**config.mk**
```make
export PLATFORM = ihp-sg13g2
export DESIGN_NAME = sincos_sched
export DESIGN_NICKNAME = d
export VERILOG_FILES = /design/src/rtl/sincos_sched.sv
export SDC_FILE = /design/constraint.sdc
export NUM_CORES = 1
export LEC_CHECK = 0
export ABC_CLOCK_PERIOD_IN_PS = 4280
export BUFFER_PORTS_ARGS = -buffer_cell sg13g2_buf_2
export CORE_ASPECT_RATIO = 0.5
export CORE_UTILIZATION = 50
export DETAILED_ROUTE_END_ITERATION = 16
export PLACE_DENSITY = 0.81
export SYNTH_ARGS = -nofsm -noshare
export SYNTH_HDL_FRONTEND = slang
export SYNTH_SLANG_ARGS = --single-unit
export TNS_END_PERCENT = 5
```
**constraint.sdc**
```tcl
create_clock -name clk -period 4.28 [get_ports clk]
set_clock_uncertainty 0.1 [all_clocks]
set_input_delay 0.642 -clock clk [delete_from_list [all_inputs] [get_ports clk]]
set_output_delay 0.642 -clock clk [all_outputs]
set_load 0.02 [all_outputs]
```
**src/rtl/sincos_sched.sv**
```systemverilog
// Round-robin scheduler sharing one pipelined sincos unit among NUM_REQ requesters.
// A requester tag rides alongside each angle so every result goes back to the requester that issued it.
module sincos_sched #(
    parameter int NUM_REQ = 4,
    parameter int ID_W    = 2,
    parameter int ANGLE_W = 27,
    parameter int DATA_W  = 27,
    parameter int LATENCY = 20
) (
    input  logic                         clk,
    input  logic                         rst,
    input  logic                         en,
    input  logic [NUM_REQ-1:0]           req_valid,
    input  logic [NUM_REQ*ANGLE_W-1:0]   req_angle,
    output logic [NUM_REQ-1:0]           req_ready,
    output logic                         sc_en,
    output logic [ANGLE_W-1:0]           sc_angle,
    input  logic [DATA_W-1:0]            sc_sin,
    input  logic [DATA_W-1:0]            sc_cos,
    output logic [NUM_REQ-1:0]           res_valid,
    output logic [ID_W-1:0]              res_id,
    output logic [DATA_W-1:0]            res_sin,
    output logic [DATA_W-1:0]            res_cos,
    output logic                         busy
);

    function automatic logic [NUM_REQ-1:0] id_onehot(input logic [ID_W-1:0] id);
        id_onehot = NUM_REQ'(1) << id;
    endfunction

    logic [ID_W-1:0]              ptr_r;
    logic [ANGLE_W-1:0]           sc_angle_r;
    // Stage 0 travels with sc_angle; stage LATENCY lines up with sc_sin/sc_cos.
    logic [LATENCY:0]             tag_vld_r;
    logic [LATENCY:0][ID_W-1:0]   tag_id_r;

    logic [NUM_REQ-1:0]           res_valid_r;
    logic [ID_W-1:0]              res_id_r;
    logic [DATA_W-1:0]            res_sin_r;
    logic [DATA_W-1:0]            res_cos_r;

    logic [ANGLE_W-1:0]           angle_arr_s [NUM_REQ];
    logic [ID_W-1:0]              idx_s;
    logic [ID_W-1:0]              grant_id_s;
    logic                         any_valid_s;
    logic                         issue_s;
    logic [NUM_REQ-1:0]           grant_s;

    // Unpack the flat angle bus so the granted angle can be picked by tag.
    always_comb begin
        for (int k = 0; k < NUM_REQ; k++) begin
            angle_arr_s[k] = req_angle[k*ANGLE_W +: ANGLE_W];
        end
    end

    // Round-robin search starting just past the pointer; scanning backwards lets the nearest candidate win.
    always_comb begin
        idx_s       = '0;
        grant_id_s  = '0;
        any_valid_s = 1'b0;
        for (int i = NUM_REQ; i >= 1; i--) begin
            idx_s       = ID_W'((int'(ptr_r) + i) % NUM_REQ);
            grant_id_s  = req_valid[idx_s] ? idx_s : grant_id_s;
            any_valid_s = any_valid_s | req_valid[idx_s];
        end
        issue_s = en & any_valid_s;
        grant_s = issue_s ? id_onehot(grant_id_s) : '0;
    end

    // Issue register, round-robin pointer and tag pipeline; all freeze while en is low.
    always_ff @(posedge clk or posedge rst) begin
        if (rst) begin
            ptr_r      <= ID_W'(NUM_REQ - 1);
            sc_angle_r <= '0;
            tag_vld_r  <= '0;
            tag_id_r   <= '0;
        end else if (en) begin
            tag_vld_r <= {tag_vld_r[LATENCY-1:0], issue_s};
            tag_id_r  <= {tag_id_r[LATENCY-1:0], grant_id_s};
            if (issue_s) begin
                sc_angle_r <= angle_arr_s[grant_id_s];
                ptr_r      <= grant_id_s;
            end
        end
    end

    // Result capture; strobe only on enabled edges so a stall never repeats a result.
    always_ff @(posedge clk or posedge rst) begin
        if (rst) begin
            res_valid_r <= '0;
            res_id_r    <= '0;
            res_sin_r   <= '0;
            res_cos_r   <= '0;
        end else if (en && tag_vld_r[LATENCY]) begin
            res_valid_r <= id_onehot(tag_id_r[LATENCY]);
            res_id_r    <= tag_id_r[LATENCY];
            res_sin_r   <= sc_sin;
            res_cos_r   <= sc_cos;
        end else begin
            res_valid_r <= '0;
        end
    end

    assign req_ready = grant_s;
    assign sc_en     = en;
    assign sc_angle  = sc_angle_r;
    assign res_valid = res_valid_r;
    assign res_id    = res_id_r;
    assign res_sin   = res_sin_r;
    assign res_cos   = res_cos_r;
    assign busy      = |tag_vld_r;

endmodule

```
---- After elaboration in Yosys (flattened, before gate mapping) ----
Index checks and enable logic that the tools add are counted.
operators by class
  $add $sub $neg .......................... 4
  multiply operators ...................... 0
  divide/modulo/power cells ............... 0
  magnitude comparators ................... 5
  equality and inequality tests ........... 0
  shift-type cells ........................ 2
  mux-type cells .......................... 17
  bitwise gates (word level) .............. 5
  reduce and logical (&&, ||, !) cells .... 3
operator list
  operator                                                                      count
  27-bit binary-select mux with 2-bit select                                    1
  27-bit 2-to-1 mux                                                             2
  21-bit OR reduction                                                           1
  2-bit by 3-bit less-than comparator with 1-bit output, second input constant  4
  1-bit binary-select mux with 2-bit select                                     4
  2-bit 2-to-1 mux                                                              4
  4-bit 2-to-1 mux                                                              2
  1-bit by 2-bit << shifter with 4-bit output, first input constant             2
  2-bit by 1-bit adder with 2-bit output, second input constant                 2
  2-bit adder, second input constant                                            2
  1-bit 2-to-1 mux                                                              4
  3-bit greater-or-equal comparator, second input constant                      1
  2-bit NOT with 3-bit output                                                   1
  1-bit OR                                                                      3
  2-bit AND reduction                                                           1
  1-bit AND                                                                     1
  1-bit logical AND                                                             1
word-level totals
  flip-flop bits (word level) ............. 152
  latch bits .............................. 0
  memory bits (writable) .................. 0
  bits in read-only memories .............. 0
  bits of input ports ..................... 169
  output and inout bits ................... 93
  word-level logic and storage cells ...... 64
  memories ................................ 0

---- Logic depth before layout (Yosys ltp) ----
Gate-level depths: netlist (run 1).
  depth in word-level cells ............... 11
  gate-level depth with buffers ........... 7
  depth with buffers taken out ............ 5

---- Least setup slack after synthesis (run 1) ----
Ideal clock, no wire load.
  kind .................................... input port to output port
  start ................................... input req_valid[3]
  end ..................................... output req_ready[0]
  arrival time ............................ 1.343 ns
  required time ........................... 3.538 ns
  slack ................................... 2.195 ns
  stages on the path ...................... 6
  buffers on the path ..................... 2
  path through ............................ mux2_2 a22oi_1 o21ai_1 buf_2 buf_4 nor3_1
between the ends
  longest elaborated chain between the ends .. 8
  elaborated cells between the ends (all ways) .. 18
  classes of those cells .................. shift: 1; mux: 13; bitwise: 4
RTL lines
  element                                      RTL line  text
  start, declared                              13        input logic [NUM_REQ-1:0] req_valid,
  1-bit binary-select mux with 2-bit select    63, 64
  1-bit 2-to-1 mux (implied by the code)       63, 64
  2-bit 2-to-1 mux (4 in series)               63        grant_id_s = req_valid[idx_s] ? idx_s : grant_id_s;
  1-bit by 2-bit << shifter with 4-bit output  28        id_onehot = NUM_REQ'(1) << id;
  4-bit 2-to-1 mux *                           67        grant_s = issue_s ? id_onehot(grant_id_s) : '0;
  end, declared                                15        output logic [NUM_REQ-1:0] req_ready,
Every way passes the cells marked *; elsewhere a longest branch is shown, timed or not. The select of a mux whose other input is x is not followed.

---- Worst setup path after layout (run 1) ----
  start ................................... input req_valid[3]
  end ..................................... output req_ready[3]
Same word-level chain as after synthesis.

==> impl_metrics.csv, run 1 <==
group,metric,value,unit
timing,slew_viol_final,0,
power,ir_drop,3120,uV
power,power,5.71,mW
route,drtPass1Iterations,4,
timing,setup_tns,0,ns
grt,track_usage,0.0889,
clock_tree,cts_sinks,152,
floorplan,start_util,0.516,
power,p_comb_frac,0.209,
worst_setup_path,crit_arrival,1.80,ns
timing,hold_ws,0.171,ns
placement,hpwl,20000,um
timing,drv_fanout,1,
clock_tree,cts-hold-fix-buffers,0,
worst_setup_path,cp_cell_sequence,"buf_2 -> nor4_1 -> nand2b_1 -> buf_1 -> nor2_1 -> and2_1 -> buf_2",
logic_synthesis,yosys.area.top_type,"dfrbpq_1",
placement,post-place-ws,1.74,ns
final_layout,area_delta_synth_final,33.4,%
clock_tree,cts_buffers,49,
logic_synthesis,syn_inst,405,
outcome,violations,"max-fanout violations",
floorplan,die_w,253,um
worst_setup_path,cpPeakStageDelay,0.28,ns
placement,dpl_cell_area,14300,um^2
grt,grt_antenna_before_repair,0,
route,via_per_inst,6.08,
logic_synthesis,synth_top_area_share,0.627,
placement,io_buffer_count,261,
logic_synthesis,synthFlopType,"dfrbpq_1",
floorplan,core.rowCount,28,
outcome,status,"complete, but fails checks",
timing,finalSetupViolCount,0,
timing,fin_ws,1.73,ns
placement,numPlacedInstances,693,
logic_synthesis,yosys_register_bits,152,
final_layout,fillCellCount,949,
worst_setup_path,cp_top_family,"simple AND/OR/NAND/NOR gates",
route,vias,4563,
worst_setup_path,worstSetupEndpointType,"output pin",
min_path,min_path_type,"flip-flop to flip-flop",
worst_setup_path,path_class,"primary input to output pin",
worst_setup_path,cp-start-kind,"primary input",
logic_synthesis,syn_nets,574,
clock_tree,clk_latency,0.36,ns
power,p_seq_frac,0.513,
timing,slew_headroom,0.832,
floorplan,die_area,36400,um^2
final_layout,finalNonFillerCells,750,
timing,hold_viol,0,
logic_synthesis,yosysWarnings,1,
logic_synthesis,syn-cell-area,11900,um^2
placement,gp_congestion,0.600,
grt,gr-total-overflow,0,
logic_synthesis,synth_area_leaders,"dfrbpq_1, mux2_1, mux4_1",
final_layout,num-nets-final,913,
route,drt.antenna.violating_nets,0,
final_layout,drive_gt1_frac,0.421,
logic_synthesis,ys_types,29,
timing,fmax,393,MHz
worst_setup_path,cp.required,3.54,ns
final_layout,n_antenna_cell,0,
flow_run,drv_cap,0,
clock_tree,postCtsSetupBuffers,0,
power,switching_power,1.23,mW
clock_tree,h-tree-depth,5,
clock_tree,clk_path_buf_depth,3,
logic_synthesis,yosysMostFrequentCell,"dfrbpq_1",
route,drcViolationCount,0,
power,leakagePower,600,nW
worst_setup_path,crit_path_top_delay_cell,"nand2b_1",
floorplan,die_y,144,um
route,wl_per_cell,33.8,um
grt,grt_pass1_wl,36900,um
power,powerDensity,361,nW/um^2
clock_tree,cts_tree,"built",
timing,rsz0062_at_grt,"false",
final_layout,final_util,0.688,
worst_setup_path,critPathMostFrequentCell,"buf_2",
clock_tree,cts-root-buf,"buf_8",
power,swShare,0.216,
timing,worst_slew_pin_slew,0.422,ns
power,clock_power_share,0.278,
logic_synthesis,synth_common_cells,"dfrbpq_1, mux2_1, mux4_1",
timing,period_needed,2.55,ns
clock_tree,clk_pin_slew_worst_paths,0.02,ns
worst_setup_path,critPathMaxFanout,8,
route,drt-initial-drc-count,257,
timing,finalCritPeriodShare,0.595,
power,p_int,4.48,mW
floorplan,taps,0,
logic_synthesis,avgSynthCellArea,29.3,um^2
clock_tree,ctsResizeCount,0,
grt,grt_start_max_net_pins,17,
grt,grt_pass1_vias,4962,
route,wl,25300,um
worst_setup_path,critPathBufInv,3,
final_layout,finalInstanceArea,15800,um^2
logic_synthesis,ys_seq_area_frac,0.627,
floorplan,io_pins,262,
floorplan,core-area,23000,um^2
layer usage:
metal	part of all wire	vias to the layer above	GRT usage	wire length [um]
Metal1	-	2334	-	-
Metal2	0.61	2158	0.253	15500
Metal3	0.37	69	0.122	9320
Metal4	0.021	2	0	537
Metal5	0.00012	-	0	3
power by group through the flow:
stage	combinational [mW]	sequential [mW]	clock, mW
CTS	1.20	2.94	1.60
global placement	1.18	2.92	0
global route	1.27	2.98	1.68
finish	1.19	2.93	1.59
detailed placement	1.20	2.94	0
floorplan	0.588	3.10	0
worst reg2reg max path, stage by stage (launching register included):
cell,delay [ns]
dfrbpq_1,0.23
nand2b_2,0.13
a21oi_1,0.07
o21ai_1,0.35
buf_1,0.29
buf_1,0.29
mux4_1,0.21
mux2_1,0.13
final cells by class:
cell class,instances,area (um^2),area share
sequential,152,7450,0.470
multi-input combinational,219,4050,0.255
timing repair buffer,316,2770,0.175
clock buffer,49,1500,0.0950
clock inverter,8,43.5,0.00275
inverter,6,32.7,0.00206
placed cells by master, fill, tap and decap left out, drive strengths merged, types with 3 or more instances in the layout:
cell type    n
mux4        26
nor4         4
dfrbpq     152
a21oi        5
o21ai       10
nor2         3
nor3         8
nand2b       4
buf        365
inv         14
mux2       139
nand2        7
or4          3
worst paths after layout:
kind                               from            to  slack [ns]  cells after the start
max reg2reg                    ptr_r[1]   sc_angle[6]        2.34                      7
max                        req_valid[3]  req_ready[3]        1.73                      7
min reg2reg                tag_id_r[40]  res_valid[2]        0.17                      1
max in group asynchronous           rst   tag_id_r[2]        2.57                      6
min                        tag_id_r[40]  res_valid[2]        0.17                      1
min in group asynchronous           rst   res_cos[23]        0.54                      2
registers in the layout, indices dropped and copies added, names as in the netlist:
signal     flops
ptr_r          2
res_cos       27
res_id         2
res_sin       27
res_valid      4
sc_angle      27
tag_id_r      42
tag_vld_r     21
cells by family after synthesis:
kind of cell           after synthesis  share of synthesized area
multiplexers                       165                      0.296
AND/OR/NAND/NOR                     37                     0.0312
AO/OA/AOI/OAI                       17                     0.0136
buffers and inverters               34                     0.0319
flip-flops                         152                      0.627
Note: power is estimated with default switching activity, not from simulation.
==> run 2: changes to the inputs <==
--- a/config.mk
+++ b/config.mk
@@ -5,7 +5,7 @@
 export SDC_FILE = /design/constraint.sdc
 export NUM_CORES = 1
 export LEC_CHECK = 0
-export ABC_CLOCK_PERIOD_IN_PS = 4280
+export ABC_CLOCK_PERIOD_IN_PS = 2450
 export BUFFER_PORTS_ARGS = -buffer_cell sg13g2_buf_2
 export CORE_ASPECT_RATIO = 0.5
 export CORE_UTILIZATION = 50
==> constraint.sdc (replaced) <==
create_clock -name clk -period 2.45 [get_ports clk]
set_clock_uncertainty 0.1 [all_clocks]
set_input_delay 0.3675 -clock clk [delete_from_list [all_inputs] [get_ports clk]]
set_output_delay 0.3675 -clock clk [all_outputs]
set_load 0.02 [all_outputs]
==> run 2 against run 1 <==
Against the previous run:
- the flow still finishes with violations (max-fanout violations)
- worst setup slack got worse by 1.3 ns
- global-route usage is 0.23 points higher
- critical endpoint is now req_ready[0]
- first-iteration DRC count decreased by 22%
- count of clock-buffer cells in the layout is the same
- sequential share of layout area fell by 0.054 points
- largest cell class unchanged
- clock power is 75% higher
- flip-flop and latch count unchanged
- design area up 0.11%
- register-to-register slack lost 1.7 ns
- critical path depth down 1
- combinational power increased by 76%
- cell count is 0.13% higher
==> impl_metrics.csv, run 2 (synthesis gave the netlist of run 1 again) <==
group,metric,value,unit
outcome,status,"complete, but fails checks",
outcome,violations,"max-fanout violations",
timing,fmax,496,MHz
timing,finalCritPeriodShare,0.823,
final_layout,regMostFlops,"tag_id_r",
route,wl_per_cell,34.2,um
timing,rsz0062_at_grt,"false",
grt,grt_antenna_before_repair,0,
clock_tree,cts_sinks,152,
final_layout,area_delta_synth_final,33.6,%
power,power,9.99,mW
worst_setup_path,path_class,"flip-flop to output pin",
worst_setup_path,critPathMostFrequentCell,"buf_2",
final_layout,finalInstanceArea,15900,um^2
route,vias,4557,
placement,dpl_cell_area,14300,um^2
flow_run,drv_cap,0,
route,drt.antenna.violating_nets,0,
timing,setup_tns,0,ns
grt,grt_pass1_vias,5059,
timing,drv_fanout,1,
worst_setup_path,cp.required,1.98,ns
worst_setup_path,critPathBufInv,2,
floorplan,core.rowCount,28,
timing,hold_viol,0,
clock_tree,cts-hold-fix-buffers,0,
worst_setup_path,cp-start-kind,"flip-flop",
clock_tree,cts_tree,"built",
timing,worst_slew_pin_slew,0.393,ns
route,drt-initial-drc-count,200,
placement,gp_congestion,0.582,
route,drcViolationCount,0,
power,ir_drop,30300,uV
route,wl,25700,um
final_layout,drive_gt1_frac,0.429,
clock_tree,clk_path_buf_depth,3,
worst_setup_path,cp_cell_sequence,"nand2b_2 -> a21oi_1 -> nor3_2 -> buf_2 -> nor3_1 -> buf_2",
final_layout,final_common_cell,"buf_2",
route,drtPass1Iterations,4,
floorplan,io_pins,262,
clock_tree,cts-root-buf,"buf_8",
floorplan,core-area,23000,um^2
final_layout,largest_reg_flops,42,
route,wl_metal2,15500,um
clock_tree,cts_buffers,49,
timing,slew_viol_final,0,
grt,track_usage,0.0912,
final_layout,most-common-layout-cells,"buf_2, dfrbpq_1, mux2_1",
power,leakagePower,599,nW
timing,slew_headroom,0.843,
floorplan,start_util,0.516,
placement,hpwl,20300,um
floorplan,taps,0,
route,wl_metal3,9540,um
timing,period_needed,2.02,ns
route,metal4_length,684,um
timing,finalSetupViolCount,0,
floorplan,die_y,144,um
worst_setup_path,crit_path_top_delay_cell,"nor3_2",
worst_setup_path,cp_top_family,"simple AND/OR/NAND/NOR gates",
grt,grt_start_max_net_pins,17,
grt,gr-total-overflow,0,
grt,grt_pass1_wl,37700,um
clock_tree,h-tree-depth,5,
floorplan,die_w,253,um
worst_setup_path,cpPeakStageDelay,0.29,ns
worst_setup_path,critPathMaxFanout,7,
floorplan,die_area,36400,um^2
worst_setup_path,crit_arrival,1.55,ns
clock_tree,clk_latency,0.36,ns
power,powerDensity,630,nW/um^2
placement,numPlacedInstances,694,
clock_tree,ctsResizeCount,0,
clock_tree,clk_pin_slew_worst_paths,0.02,ns
final_layout,num-nets-final,914,
placement,io_buffer_count,261,
clock_tree,postCtsSetupBuffers,0,
worst_setup_path,worstSetupEndpointType,"output pin",
route,via_per_inst,6.07,
final_layout,finalNonFillerCells,751,
min_path,min_path_type,"primary input to flip-flop",
final_layout,final_util,0.689,
final_layout,n_antenna_cell,0,
==> run 2: layer usage <==
layer,track usage,up-vias,part of all wire
Metal5,0,-,0.00023
Metal2,0.253,2145,0.60
Metal4,0.00456,2,0.027
Metal1,-,2341,-
Metal3,0.126,69,0.37
==> run 2: layout make-up <==
class	count	area, um^2
Clock buffer	49	1500
Timing Repair Buffer	317	2780
Sequential cell	152	7450
Fill cell	953	7160
Multi-Input combinational cell	219	4050
Inverter	6	34.5
Clock inverter	8	43.5
==> run 2: path summary, 6_finish.rpt <==
kind | start | to | slack [ns] | cells past startpoint
max | ptr_r[1] | req_ready[0] | 0.43 | 6
min | sc_cos[24] | res_cos[24] | 0.09 | 2
max reg2reg | ptr_r[1] | sc_angle[7] | 0.69 | 7
min reg2reg | tag_id_r[40] | res_valid[2] | 0.16 | 1
max in group asynchronous | rst | res_cos[14] | 1.40 | 5
min in group asynchronous | rst | tag_vld_r[20] | 0.15 | 2
==> run 2: worst reg2reg max path, delay by kind of cell, from the launching register on <==
| kind | cells | stage delay (ns) |
|---|---|---|
| buffers and inverters | 2 | 0.48 |
| DFF | 1 | 0.23 |
| and+or+nand+nor | 1 | 0.13 |
| AOI/OAI and AO/OA | 2 | 0.40 |
| muxes | 2 | 0.31 |
==> run 2: stage by stage <==
step | setup WS, ns | hold WS, ns
6_report | 0.433 | 0.0948
5_1_grt | 0.298 | 0.0617
4_1_cts | 0.405 | 0.0703
3_5_place_dp | 0.486 | 0.163
3_3_place_gp | 0.541 | 0.157
2_1_floorplan | 0.454 | 0.149
==> run 2: report_power, final <==
group	internal, mW	total [mW]	switching [mW]
Sequential	4.75	5.12	0.366
Combinational	1.14	2.10	0.960
Clock	1.94	2.78	0.834
Total	7.83	9.99	2.16
==> run 3: changes to the inputs <==
--- a/config.mk
+++ b/config.mk
@@ -5,12 +5,13 @@
 export SDC_FILE = /design/constraint.sdc
 export NUM_CORES = 1
 export LEC_CHECK = 0
-export ABC_CLOCK_PERIOD_IN_PS = 2450
+export ABC_AREA = 1
+export ABC_CLOCK_PERIOD_IN_PS = 2090
 export BUFFER_PORTS_ARGS = -buffer_cell sg13g2_buf_2
 export CORE_ASPECT_RATIO = 0.5
-export CORE_UTILIZATION = 50
+export CORE_UTILIZATION = 51
 export DETAILED_ROUTE_END_ITERATION = 16
-export PLACE_DENSITY = 0.81
+export PLACE_DENSITY = 0.82
 export SYNTH_ARGS = -nofsm -noshare
 export SYNTH_HDL_FRONTEND = slang
 export SYNTH_SLANG_ARGS = --single-unit
==> constraint.sdc (replaced) <==
create_clock -name clk -period 2.09 [get_ports clk]
set_clock_uncertainty 0.1 [all_clocks]
set_input_delay 0.3135 -clock clk [delete_from_list [all_inputs] [get_ports clk]]
set_output_delay 0.3135 -clock clk [all_outputs]
set_load 0.02 [all_outputs]
==> run 3 against run 2 <==
Against the previous run:
- the flow still finishes with violations (max-fanout violations)
- via count increased by 36%
- first-iteration DRC count is 34% higher
- critical path depth is 7 higher
- count of clock-buffer cells in the layout unchanged
- clock power rose by 17%
- synthesized cell count up 73%
- critical endpoint is now req_ready[2]
- critical path type unchanged
- largest cell class unchanged
- flip-flop and latch count did not move
- largest power group unchanged
- non-clock buffer count rose by 46
- die area rose by 4.9%
- combinational power increased by 90%
==> impl_metrics.csv, run 3 <==
group,metric,value,unit
final_layout,regMostFlops,"tag_id_r",
grt,grt_antenna_before_repair,0,
power,power,12.6,mW
logic_synthesis,ys_types,27,
timing,finalCritPeriodShare,0.950,
timing,worst_slew_pin_slew,0.244,ns
min_path,min_path_type,"primary input to flip-flop",
power,p_int,9.03,mW
timing,slew_headroom,0.903,
route,wl,29200,um
logic_synthesis,synth_area_leaders,"dfrbpq_1, mux2_1, nand3_1",
logic_synthesis,synth_top_area_share,0.580,
route,wl_metal2,16700,um
route,wl_metal3,11600,um
worst_setup_path,cp_cell_sequence,"buf_4 -> nand2_2 -> inv_2 -> nor2_2 -> nor2_2 -> nor2_2 -> nand2_2 -> nand2_2 -> nand2_1 -> nand2_2 -> buf_8 -> nor3_1 -> buf_2",
final_layout,finalNonFillerCells,1073,
final_layout,num-nets-final,1236,
logic_synthesis,yosysWarnings,1,
logic_synthesis,synth_common_cells,"dfrbpq_1, nand3_1, nand2_1",
route,drtPass1Iterations,4,
clock_tree,clk_pin_slew_worst_paths,0.03,ns
logic_synthesis,syn_nets,869,
floorplan,start_util,0.523,
worst_setup_path,crit_path_top_delay_cell,"dfrbpq_2",
grt,grt_pass1_wl,44600,um
logic_synthesis,synthFlopType,"dfrbpq_1",
route,wl_per_cell,27.2,um
grt,grt_pass1_vias,6513,
timing,fmax,504,MHz
placement,numPlacedInstances,1010,
floorplan,taps,0,
route,drcViolationCount,0,
worst_setup_path,critPathBufInv,4,
outcome,status,"complete, but fails checks",
worst_setup_path,cpPeakStageDelay,0.22,ns
worst_setup_path,critPathMostFrequentCell,"nand2_2",
power,powerDensity,743,nW/um^2
route,drt-initial-drc-count,268,
logic_synthesis,syn-cell-area,12800,um^2
placement,gp_congestion,0.614,
worst_setup_path,crit_arrival,1.57,ns
clock_tree,cts_tree,"built",
floorplan,core-area,24600,um^2
floorplan,io_pins,262,
logic_synthesis,ys_seq_area_frac,0.580,
timing,drv_fanout,1,
clock_tree,clk_latency,0.36,ns
power,p_seq_frac,0.426,
clock_tree,cts-hold-fix-buffers,0,
floorplan,die_y,147,um
clock_tree,clk_path_buf_depth,3,
logic_synthesis,yosys.area.top_type,"dfrbpq_1",
grt,grt_start_max_net_pins,17,
final_layout,drive_gt1_frac,0.337,
logic_synthesis,yosys_register_bits,152,
worst_setup_path,path_class,"flip-flop to output pin",
final_layout,final_common_cell,"buf_2",
final_layout,largest_reg_flops,42,
power,p_comb_frac,0.316,
floorplan,die_area,38200,um^2
timing,finalSetupViolCount,0,
placement,post-place-ws,0.169,ns
power,swShare,0.286,
worst_setup_path,worstSetupEndpointType,"output pin",
worst_setup_path,cp-start-kind,"flip-flop",
timing,period_needed,1.99,ns
worst_setup_path,cp.required,1.68,ns
timing,hold_viol,0,
logic_synthesis,avgSynthCellArea,18.4,um^2
worst_setup_path,critPathMaxFanout,6,
floorplan,die_w,259,um
worst_setup_path,cp_top_family,"simple AND/OR/NAND/NOR gates",
final_layout,final_util,0.693,
route,via_per_inst,5.78,
route,drt.antenna.violating_nets,0,
power,ir_drop,12700,uV
flow_run,drv_cap,0,
grt,gr-total-overflow,0,
logic_synthesis,syn_inst,700,
route,vias,6197,
power,clock_power_share,0.258,
timing,slew_viol_final,0,
clock_tree,h-tree-depth,5,
power,leakagePower,613,nW
placement,hpwl,23300,um
placement,io_buffer_count,261,
grt,track_usage,0.0986,
floorplan,core.rowCount,29,
clock_tree,cts_sinks,152,
power,switching_power,3.61,mW
timing,fin_ws,0.105,ns
route,metal4_length,885,um
logic_synthesis,yosysMostFrequentCell,"dfrbpq_1",
outcome,violations,"max-fanout violations",
timing,setup_tns,0,ns
clock_tree,cts-root-buf,"buf_8",
clock_tree,cts_buffers,49,
final_layout,n_antenna_cell,0,
final_layout,area_delta_synth_final,32.5,%
final_layout,most-common-layout-cells,"buf_2, dfrbpq_1, buf_1",
[run 3: cell types whose count changed after synthesis, sizes merged, moves of 36 or more]
cell   delta
nor2b    +52
nand2    +80
inv      +41
a21oi    +45
nor2     +36
nand3    +85
mux2     -78
[run 3: cells by family (layout without fill, tap and decap cells)]
group           after synthesis  after routing  share of synthesized area
buf+inv                      94            467                     0.0620
flops                       152            152                      0.580
compound gates               88             88                     0.0630
mux                          61             61                     0.0861
xor+xnor                      2              2                    0.00226
simple gates                303            303                      0.207
[run 3: path summary, 6_finish.rpt]
kind | startpoint | to | slack (ns) | cells after the start
worst max-delay path | ptr_r[0] | req_ready[2] | 0.10 | 13
worst min-delay path | sc_cos[5] | res_cos[5] | 0.05 | 2
worst max register to register | ptr_r[0] | sc_angle[14] | 0.25 | 14
worst min register to register | tag_id_r[4] | tag_id_r[6] | 0.19 | 2
max in group asynchronous | rst | res_valid[1] | 1.19 | 5
min in group asynchronous | rst | tag_id_r[19] | 0.25 | 3
[run 3: routing by layer]
layer / up-vias / GRT usage / part of all wire
Metal2: 2865 / 0.265 / 0.57
Metal5: - / 0 / 0
Metal3: 153 / 0.143 / 0.40
Metal4: 0 / 0.00151 / 0.030
Metal1: 3179 / - / -
[run 3: power by group through the flow]
stage,sequential (mW),clock [mW],combinational [mW]
3_3_place_gp,5.39,0,3.76
2_1_floorplan,5.70,0,2.47
5_1_grt,5.46,3.44,4.36
3_5_place_dp,5.41,0,3.86
4_1_cts,5.40,3.30,3.89
6_report,5.39,3.26,3.99
[run 3: repair_timing]
item | in CTS | in global routing
resized for setup | 3 | 4
setup endpoints to repair | 4 | 4
setup buffers | 1 | 5
pin swaps | 1 | 0
[run 3: cell type report]
class / count / area (um^2)
Clock buffer: 49 / 1500
Clock inverter: 8 / 43.5
Fill cell: 1131 / 7550
Inverter: 47 / 267
Multi-Input combinational cell: 454 / 4620
Sequential cell: 152 / 7450
Timing Repair Buffer: 363 / 3150
[run 3: through the flow]
step                      cell area, um^2  hold WS, ns
after floorplan                     12800        0.157
after global placement              15400        0.174
after detailed placement            15400        0.178
after CTS                           17000       0.0179
after global routing                17000       0.0184
final                               17000       0.0470
